## src/rtl/collision_engine_if.sv

```systemverilog
// Bus bundle between the game control FSM, the level-map memory and collision_engine.
// The engine takes the slave side; the control/memory side takes the master side.
interface collision_engine_if #(
    parameter int N_ENT = 2
) ();
    logic                 start;
    logic [9*N_ENT-1:0]   x_in;
    logic [8*N_ENT-1:0]   y_in;
    logic [2*N_ENT-1:0]   dir_in;
    logic [N_ENT-1:0]     move_in;
    logic [N_ENT-1:0]     active_in;
    logic [16:0]          map_addr;
    logic                 map_q;
    logic                 busy;
    logic                 done;
    logic [N_ENT-1:0]     map_col;
    logic [N_ENT-1:0]     hit_col;

    modport master (
        output start, x_in, y_in, dir_in, move_in, active_in, map_q,
        input  map_addr, busy, done, map_col, hit_col
    );

    modport slave (
        input  start, x_in, y_in, dir_in, move_in, active_in, map_q,
        output map_addr, busy, done, map_col, hit_col
    );
endinterface

```

## src/rtl/collision_engine.sv

```systemverilog
// Time-multiplexed collision engine: probes two leading corners per entity against the
// level map, then tests player-vs-enemy probe-box overlap, and reports with a done pulse.
module collision_engine #(
    parameter int N_ENT    = 2,
    parameter int STEP     = 16,
    parameter int SIZE     = 16,
    parameter int SCREEN_W = 320,
    parameter int SCREEN_H = 240
) (
    input  logic              clock,
    input  logic              reset,
    collision_engine_if.slave bus
);
    localparam int EW = (N_ENT > 1) ? $clog2(N_ENT) : 1;
    localparam logic [EW-1:0]      LAST   = EW'(N_ENT - 1);
    localparam logic signed [9:0]  STEP_S = 10'(STEP);
    localparam logic signed [11:0] SIZE_S = 12'(SIZE);
    localparam logic signed [11:0] W_LIM  = 12'(SCREEN_W - SIZE);
    localparam logic signed [11:0] H_LIM  = 12'(SCREEN_H - SIZE);

    typedef enum logic [2:0] {
        S_IDLE, S_LATCH, S_MAP_REQ, S_MAP_SAMPLE, S_PAIR, S_DONE
    } state_t;

    typedef enum logic [1:0] {
        DIR_UP = 2'b00, DIR_DOWN = 2'b01, DIR_LEFT = 2'b10, DIR_RIGHT = 2'b11
    } dir_t;

    state_t             state_q, state_d;
    logic [EW-1:0]      ent_q, ent_d;
    logic               probe_q, probe_d;
    logic signed [9:0]  px_q [N_ENT];
    logic signed [9:0]  px_d [N_ENT];
    logic signed [9:0]  py_q [N_ENT];
    logic signed [9:0]  py_d [N_ENT];
    dir_t               dir_q [N_ENT];
    dir_t               dir_d [N_ENT];
    logic [N_ENT-1:0]   move_q, move_d;
    logic [N_ENT-1:0]   act_q, act_d;
    logic [N_ENT-1:0]   map_scr_q, map_scr_d;
    logic [N_ENT-1:0]   hit_scr_q, hit_scr_d;
    logic [N_ENT-1:0]   map_col_q, map_col_d;
    logic [N_ENT-1:0]   hit_col_q, hit_col_d;

    logic signed [11:0] box_x, box_y, corner_x, corner_y;
    logic signed [11:0] dx, dy;
    dir_t               cur_dir;
    logic               oob;
    logic               overlap;

    // Corner of the probe box currently addressed by ent_q/probe_q, and its bounds test.
    always_comb begin
        box_x    = 12'(px_q[ent_q]);
        box_y    = 12'(py_q[ent_q]);
        cur_dir  = dir_q[ent_q];
        corner_x = box_x;
        corner_y = box_y;
        if (cur_dir == DIR_RIGHT || (probe_q && (cur_dir == DIR_UP || cur_dir == DIR_DOWN)))
            corner_x = box_x + (SIZE_S - 12'sd1);
        if (cur_dir == DIR_DOWN || (probe_q && (cur_dir == DIR_LEFT || cur_dir == DIR_RIGHT)))
            corner_y = box_y + (SIZE_S - 12'sd1);
        oob = box_x[11] || box_y[11] || (box_x > W_LIM) || (box_y > H_LIM);

        dx      = 12'(px_q[0]) - box_x;
        dy      = 12'(py_q[0]) - box_y;
        overlap = act_q[0] && act_q[ent_q]
               && (dx > -SIZE_S) && (dx < SIZE_S)
               && (dy > -SIZE_S) && (dy < SIZE_S);
    end

    always_comb begin
        state_d   = state_q;
        ent_d     = ent_q;
        probe_d   = probe_q;
        px_d      = px_q;
        py_d      = py_q;
        dir_d     = dir_q;
        move_d    = move_q;
        act_d     = act_q;
        map_scr_d = map_scr_q;
        hit_scr_d = hit_scr_q;
        map_col_d = map_col_q;
        hit_col_d = hit_col_q;

        unique case (state_q)
            S_IDLE: begin
                if (bus.start) state_d = S_LATCH;
            end
            S_LATCH: begin
                for (int unsigned i = 0; i < N_ENT; i++) begin
                    px_d[i]  = {1'b0, bus.x_in[9*i +: 9]};
                    py_d[i]  = {2'b00, bus.y_in[8*i +: 8]};
                    dir_d[i] = dir_t'(bus.dir_in[2*i +: 2]);
                    if (bus.move_in[i]) begin
                        unique case (dir_d[i])
                            DIR_UP:    py_d[i] = py_d[i] - STEP_S;
                            DIR_DOWN:  py_d[i] = py_d[i] + STEP_S;
                            DIR_LEFT:  px_d[i] = px_d[i] - STEP_S;
                            DIR_RIGHT: px_d[i] = px_d[i] + STEP_S;
                        endcase
                    end
                end
                move_d    = bus.move_in;
                act_d     = bus.active_in;
                map_scr_d = '0;
                hit_scr_d = '0;
                ent_d     = '0;
                probe_d   = 1'b0;
                state_d   = S_MAP_REQ;
            end
            S_MAP_REQ: begin
                state_d = S_MAP_SAMPLE;
            end
            S_MAP_SAMPLE: begin
                if (act_q[ent_q] && move_q[ent_q] && (oob || !bus.map_q))
                    map_scr_d[ent_q] = 1'b1;
                if (!probe_q) begin
                    probe_d = 1'b1;
                    state_d = S_MAP_REQ;
                end else if (ent_q != LAST) begin
                    probe_d = 1'b0;
                    ent_d   = ent_q + 1'b1;
                    state_d = S_MAP_REQ;
                end else begin
                    probe_d = 1'b0;
                    if (N_ENT > 1) begin
                        ent_d   = EW'(1);
                        state_d = S_PAIR;
                    end else begin
                        state_d = S_DONE;
                    end
                end
            end
            S_PAIR: begin
                if (overlap) hit_scr_d[ent_q] = 1'b1;
                if (ent_q == LAST) state_d = S_DONE;
                else               ent_d   = ent_q + 1'b1;
            end
            S_DONE: begin
                ent_d   = '0;
                state_d = S_IDLE;
            end
            default: state_d = S_IDLE;
        endcase

        // Results publish on entry to DONE so they are valid while done is high.
        if (state_d == S_DONE) begin
            map_col_d = map_scr_d;
            hit_col_d = hit_scr_d;
        end
    end

    always_ff @(posedge clock or negedge reset) begin
        if (!reset) begin
            state_q   <= S_IDLE;
            ent_q     <= '0;
            probe_q   <= 1'b0;
            for (int unsigned i = 0; i < N_ENT; i++) begin
                px_q[i]  <= '0;
                py_q[i]  <= '0;
                dir_q[i] <= DIR_UP;
            end
            move_q    <= '0;
            act_q     <= '0;
            map_scr_q <= '0;
            hit_scr_q <= '0;
            map_col_q <= '0;
            hit_col_q <= '0;
        end else begin
            state_q   <= state_d;
            ent_q     <= ent_d;
            probe_q   <= probe_d;
            px_q      <= px_d;
            py_q      <= py_d;
            dir_q     <= dir_d;
            move_q    <= move_d;
            act_q     <= act_d;
            map_scr_q <= map_scr_d;
            hit_scr_q <= hit_scr_d;
            map_col_q <= map_col_d;
            hit_col_q <= hit_col_d;
        end
    end

    always_comb begin
        bus.map_addr = '0;
        if (state_q == S_MAP_REQ && !oob)
            bus.map_addr = 17'(corner_y) * 17'(SCREEN_W) + 17'(corner_x);
    end

    assign bus.busy    = (state_q != S_IDLE);
    assign bus.done    = (state_q == S_DONE);
    assign bus.map_col = map_col_q;
    assign bus.hit_col = hit_col_q;
endmodule

```

## src/flat_wrapper.sv

```systemverilog
// flat-port wrapper written by rule: the top's interface ports become plain ports
module collision_engine_flat 
#(
    parameter int N_ENT    = 2,
    parameter int STEP     = 16,
    parameter int SIZE     = 16,
    parameter int SCREEN_W = 320,
    parameter int SCREEN_H = 240
)
  (clock, reset, bus_start, bus_x_in, bus_y_in, bus_dir_in, bus_move_in, bus_active_in, bus_map_q, bus_map_addr, bus_busy, bus_done, bus_map_col, bus_hit_col);
  collision_engine_if #(.N_ENT(N_ENT)) bus_i ();
  input  logic clock;
  input  logic reset;
  input wire logic [$bits(bus_i.start)-1:0] bus_start;
  input wire logic [$bits(bus_i.x_in)-1:0] bus_x_in;
  input wire logic [$bits(bus_i.y_in)-1:0] bus_y_in;
  input wire logic [$bits(bus_i.dir_in)-1:0] bus_dir_in;
  input wire logic [$bits(bus_i.move_in)-1:0] bus_move_in;
  input wire logic [$bits(bus_i.active_in)-1:0] bus_active_in;
  input wire logic [$bits(bus_i.map_q)-1:0] bus_map_q;
  output wire logic [$bits(bus_i.map_addr)-1:0] bus_map_addr;
  output wire logic [$bits(bus_i.busy)-1:0] bus_busy;
  output wire logic [$bits(bus_i.done)-1:0] bus_done;
  output wire logic [$bits(bus_i.map_col)-1:0] bus_map_col;
  output wire logic [$bits(bus_i.hit_col)-1:0] bus_hit_col;
  assign bus_i.start = bus_start;
  assign bus_i.x_in = bus_x_in;
  assign bus_i.y_in = bus_y_in;
  assign bus_i.dir_in = bus_dir_in;
  assign bus_i.move_in = bus_move_in;
  assign bus_i.active_in = bus_active_in;
  assign bus_i.map_q = bus_map_q;
  assign bus_map_addr = bus_i.map_addr;
  assign bus_busy = bus_i.busy;
  assign bus_done = bus_i.done;
  assign bus_map_col = bus_i.map_col;
  assign bus_hit_col = bus_i.hit_col;
  collision_engine #(.N_ENT(N_ENT), .STEP(STEP), .SIZE(SIZE), .SCREEN_W(SCREEN_W), .SCREEN_H(SCREEN_H)) u_core (.clock(clock), .reset(reset), .bus(bus_i));
endmodule
```

## config.mk

```make
export PLATFORM = asap7
export DESIGN_NAME = collision_engine_flat
export DESIGN_NICKNAME = d
export VERILOG_FILES = /design/src/rtl/collision_engine_if.sv /design/src/rtl/collision_engine.sv /design/src/flat_wrapper.sv
export SDC_FILE = /design/constraint.sdc
export NUM_CORES = 1
export LEC_CHECK = 0
export BUFFER_PORTS_ARGS = -buffer_cell BUFx3_ASAP7_75t_R
export CAP_MARGIN = 30
export CORE_ASPECT_RATIO = 1.4
export CORE_MARGIN = 1
export CORE_UTILIZATION = 49
export CORNER = BC
export DETAILED_ROUTE_END_ITERATION = 10
export PLACE_DENSITY = 0.82
export SLEW_MARGIN = 20
export SYNTH_ARGS = -nofsm -noshare
export SYNTH_HDL_FRONTEND = slang
export SYNTH_SLANG_ARGS = --single-unit
export TNS_END_PERCENT = 10
```

## constraint.sdc

```tcl
# times in ps, capacitances in fF
create_clock -name clock -period 760 [get_ports clock]
set_clock_uncertainty 5 [all_clocks]
set_input_delay 38 -clock clock [delete_from_list [all_inputs] [get_ports clock]]
set_output_delay 38 -clock clock [all_outputs]
set_load 5 [all_outputs]
```

==> out/qor.csv, run 1 <==
metric,value,unit
CTS root buf,BUFx4,
share of cells above drive strength 1,38.29,%
synth warn,1,
Yosys top cell area share,24.08,%
Post-CTS Setup Repair Bufs,0,
dominant cells by area after synthesis,"DFFASRHQNx1, XNOR2x2, AND2x2",
Yosys top cell by area,DFFASRHQNx1,
total track usage,8.333,%
slowest CP cell,DFFASRHQNx1,
first-pass GRT wire length,2.888,mm
startpoint types,flip-flop,
hpwl dp,1.394,mm
antenna-violating nets left,0,
Most Frequent Cell on Critical Path,OA211x2,
"Design Area, Final",107.3,µm²
vias in the first global route,6507,
Die Width,13.83,µm
# diodes,0,
Routed wire per std cell,1.722,µm
Slew @ Worst Pin,155.4,ps
Sink Count,61,
period utilisation layout,93.80,%
Setup Crit Path Kind,flip-flop to output port,
Placed Area,105.0,µm²
Crit Path Max Fanout,51,
final number of hold-violating endpoints,2,
die area,256.8,µm²
IO buf count,68,
unique cell type count in the Yosys netlist,48,
Via density,6.961,
CTS Buf Count,9,
Worst-path clk slew,16,ps
max-cap violations,0,
Final Max Slew Viols,0,
cell count after synthesis,761,
register bit total from synthesis,61,
Worst path max stage delay,91,ps
initial core utilization,49.53,%
worst path required time,717,ps
synthesized area,96.04,µm²
synthesized area per cell,0.1262,µm²
PnR worst setup slack,47.10,ps
Final Critical Period,712.9,ps
top-count cell post-synth,AND2x2,
WP data arrival,670,ps
"Top FF cell, synth",DFFASRHQNx1,
Final Wtd Congestion,0.5871,
Slew headroom,51.44,%
number of H-tree levels,3,
async set-reset flop share out of synthesis,100.0,%
failing checks,hold timing,
status,"finished, violations left",
Final setup viols,0,
1st-iter DRT viols,162,
IO Pins,69,
DP Worst Slack,99.06,ps
Setup TNS Final,0,ps
row count,61,
Hold Worst Slack,-1.687,ps
DR vias,6940,
"Remaining Overflow, GRT",0,
Core Region,193.9,µm²
die height,18.57,µm
largest net degree at the start of global routing,62,
first-pass iteration count of the detailed router,4,
crit path cell chain,INVx3 > AO21x1 > OA211x2 > XNOR2x2 > FAx1 > AND2x2 > FAx1 > INVx1 > AND2x2 > OA211x2 > OR4x2 > XNOR2x1 > OA211x2 > OAI21x1 > AND5x2 > OA211x2 > AO21x2 > BUFx3,
Final nets,930,
# DRC,0,
Setup crit end kind,output port,
Clock Latency Late Sink,46,ps
Layout area overhead,11.72,%
Max clock buf depth,2,
worst hold path class,input port to async pin,
Routed WL,1.717,mm
Fmax achieved,1.403,GHz
top cells by instance count after synthesis,"AND2x2, AO21x1, INVx1",
CTS tree,done,
sequential area share after synthesis,24.08,%
RSZ-0062 raised after global routing,no,
metrics by stage:
stage	util [%]	hold WS (ps)	cells
final	55.34	-1.687	997
after global routing	55.34	0.9147	997
after CTS	55.34	2.350	997
after detailed placement	54.18	32.59	974
after global placement	54.18	32.39	974
after floorplan	-	16.10	821
sequential cells by signal, indices dropped and copies added (netlist names):
| register | count |
|---|---|
| u_core.px_q | 20 |
| u_core.py_q | 20 |
| u_core.dir_q | 4 |
| u_core.state_q | 3 |
| u_core.act_q | 2 |
| u_core.bus.hit_col | 2 |
| u_core.bus.map_col | 2 |
| u_core.hit_scr_q | 2 |
| u_core.map_scr_q | 2 |
| u_core.move_q | 2 |
| u_core.ent_q | 1 |
| u_core.probe_q | 1 |
per-layer routing:
layer	part of all wire [%]	routed length, µm	vias to the layer above	GRT usage [%]
M7	0	0	-	0
M6	0	0	0	0
M5	2.9	50	0	2.608
M4	7.2	123	44	1.397
M3	54	929	337	18.43
M2	36	613	3791	17.92
M1	-	-	2768	-
critical path, delay by kind of cell (launching register included):
family / cells / cell delay [ps]
AOI/OAI and AO/OA: 7 / 198
adders and majority gates: 2 / 57
buffers and inverters: 3 / 105
and+or+nand+nor: 4 / 109
xor gates and xnor gates: 2 / 56
DFF: 1 / 91
area by class of cell:
class	instances	area, µm²
fill	994	86.59
multi-input combinational	590	66.43
sequential	61	23.12
timing repair buffer	78	6.721
tap	122	3.558
inverter	69	3.062
tie	61	2.668
clock buffer	13	1.516
clock inverter	3	0.2187
placed cells by master (no fill, tap or decap), types with 27 or more instances in the layout:
cell         Yosys  final
AND2x2          75     75
AND3x1          35     35
AO21x1          74     74
AOI21x1         27     27
BUFx3            4     71
DFFASRHQNx1     61     61
INVx1           67     67
NAND2x1         50     50
NOR2x1          28     28
OA21x2          42     42
TIEHIx1          1     61
XNOR2x2         54     54
repair_timing:
| action | CTS | global route |
|---|---|---|
| setup endpoints to repair | 0 | 0 |
| hold buffers | 7 | 0 |
| hold endpoints to repair | 7 | 0 |
| resized for setup | 0 | 0 |
kinds of logic after synthesis:
logic type | Yosys count | share of synthesized area [%]
adders and majority gates | 22 | 4.069
xor gates and xnor gates | 70 | 11.75
other | 1 | 0.04554
AOI/OAI and AO/OA | 227 | 27.24
buffers and inverters | 109 | 6.710
and+or+nand+nor | 271 | 26.11
DFF | 61 | 24.08
worst paths after layout:
| check | slack, ps | to | cells after the start | startpoint |
|---|---|---|---|---|
| hold reg to reg | 33 | u_core.map_scr_q[1] | 1 | u_core.map_scr_q[1] |
| min in group clock | 3 | u_core.py_q[19] | 3 | bus_y_in[7] |
| setup / recovery | 47 | bus_map_addr[15] | 18 | u_core.ent_q |
| hold / removal | -2 | u_core.state_q[0] | 1 | reset |
| setup reg to reg | 179 | u_core.hit_scr_q[0] | 20 | u_core.ent_q |
| max in group asynchronous | 708 | u_core.py_q[12] | 1 | reset |
Power of run 1 is left out: the tool's default activity adds up to more than one toggle a clock period on the data nets, which glitch-free logic cannot reach.
==> run 2: changes to the inputs <==
==> constraint.sdc (replaced) <==
# times in ps, capacitances in fF
create_clock -name clock -period 860 [get_ports clock]
set_clock_uncertainty 5 [all_clocks]
set_input_delay 43 -clock clock [delete_from_list [all_inputs] [get_ports clock]]
set_output_delay 43 -clock clock [all_outputs]
set_load 5 [all_outputs]
==> run 2 against run 1 <==
Effect of this change: the flow now finishes without violations; hold slack better by 4.2 ps; worst setup slack better by 150 ps; non-clock buffer count down 7; final cell count fell by 0.70%; wire length grew 2.2%; die area unchanged; via count is 0.45% higher; critical endpoint unchanged.
==> out/qor.csv, run 2 (same netlist as run 1, synthesis figures left out) <==
metric,value,unit
status,completed,
vias in the first global route,6387,
Most Frequent Cell on Critical Path,OA211x2,
Setup crit end kind,output port,
Max clock buf depth,2,
final number of hold-violating endpoints,0,
Core Region,193.9,µm²
Routed WL,1.755,mm
Setup TNS Final,0,ps
Final Max Slew Viols,0,
Post-CTS Setup Repair Bufs,0,
Storage cell area,23.12,µm²
Hold Worst Slack,2.525,ps
"Design Area, Final",107.9,µm²
Layout area overhead,12.31,%
hpwl dp,1.400,mm
worst hold path class,input port to flip-flop,
row count,61,
post-CTS sizing,0,
Clock Latency Late Sink,48,ps
die area,256.8,µm²
Final Critical Period,665.4,ps
period utilisation layout,77.37,%
DR vias,6971,
largest net degree at the start of global routing,62,
# diodes,0,
Crit Path Max Fanout,49,
total track usage,8.417,%
number of H-tree levels,3,
# fillers,1027,
Slew headroom,52.48,%
Slew @ Worst Pin,152.1,ps
Routed wire per std cell,1.773,µm
Final Wtd Congestion,0.5822,
die height,18.57,µm
CTS root buf,BUFx4,
Final Util,55.63,%
Die Width,13.83,µm
slowest CP cell,DFFASRHQNx1,
"commonest non-fill, non-tap cell in the layout",AND2x2,
share of cells above drive strength 1,37.79,%
WP data arrival,617,ps
CTS Buf Count,9,
Sink Count,61,
IO Pins,69,
initial core utilization,49.53,%
RSZ-0062 raised after global routing,no,
most frequent cells in the layout,"AND2x2, AO21x1, BUFx3",
worst path required time,812,ps
# DRC,0,
IO buf count,68,
"Remaining Overflow, GRT",0,
biggest regs,"u_core.px_q: 20 flops, u_core.py_q: 20 flops, u_core.dir_q: 4 flops",
crit path cell chain,BUFx3 > AND2x4 > AO21x1 > OA211x2 > XNOR2x2 > FAx1 > AND2x2 > FAx1 > INVx1 > AND2x2 > OA211x2 > OR4x2 > XNOR2x1 > OA211x2 > OAI21x1 > AND5x2 > OA211x2 > AO21x2 > BUFx3,
area of the multi-input gates,66.43,µm²
max-cap violations,0,
Fmax achieved,1.503,GHz
Final nets,923,
Worst-path clk slew,10,ps
Worst path max stage delay,47,ps
startpoint types,flip-flop,
Setup Crit Path Kind,flip-flop to output port,
first-pass GRT wire length,2.924,mm
Placed Area,105.0,µm²
first-pass iteration count of the detailed router,4,
Via density,7.041,
Hold Buf Count CTS,0,
1st-iter DRT viols,169,
antenna-violating nets left,0,
Final setup viols,0,
CTS tree,done,
==> run 2: cell types whose count changed in the layout (fill, tap and decap cells not counted), sizes merged <==
cell | before | now
BUF | 91 | 85
INV | 72 | 71
==> run 2: final timing paths <==
check | cells after the start | slack [ps] | to | start
min in group asynchronous | 1 | 7 | u_core.bus.map_col[1] | reset
hold / removal | 2 | 3 | u_core.py_q[3] | bus_y_in[11]
max in group asynchronous | 1 | 800 | u_core.py_q[18] | reset
setup reg to reg | 20 | 349 | u_core.hit_scr_q[0] | u_core.ent_q
hold reg to reg | 1 | 33 | u_core.map_scr_q[1] | u_core.map_scr_q[1]
setup / recovery | 19 | 195 | bus_map_addr[15] | u_core.ent_q
==> run 2: per-layer routing <==
| layer | wire length, µm | vias to the layer above | global-route usage [%] |
|---|---|---|---|
| M2 | 610 | 3819 | 17.94 |
| M6 | 0 | 0 | 0 |
| M5 | 46 | 0 | 2.256 |
| M7 | 0 | - | 0 |
| M1 | - | 2756 | - |
| M4 | 135 | 43 | 1.627 |
| M3 | 961 | 353 | 18.88 |
==> run 2: metrics by stage <==
stage / worst slack [ps] / std cells
after floorplan: 263.2 / 821
after global placement: 252.5 / 974
after detailed placement: 244.0 / 974
after CTS: 193.0 / 990
after global routing: 170.5 / 990
final: 194.6 / 990
==> run 2: cell type report <==
| type | instances | area share [%] |
|---|---|---|
| multi-input combinational | 590 | 61.58 |
| sequential | 61 | 21.44 |
| timing repair buffer | 71 | 5.758 |
| tap | 122 | 3.298 |
| inverter | 69 | 2.839 |
| clock buffer | 14 | 2.474 |
| tie | 61 | 2.474 |
| clock inverter | 2 | 0.1352 |
==> run 2: worst max-delay path: cells and delay by family, from the launching register on <==
| family | cells | cell delay (ps) |
|---|---|---|
| adders and majority gates | 2 | 58 |
| AOI/OAI and AO/OA | 7 | 180 |
| and+or+nand+nor | 5 | 140 |
| xor gates and xnor gates | 2 | 56 |
| DFF | 1 | 47 |
| buffers and inverters | 3 | 83 |
Power of run 2 is left out for the same reason.
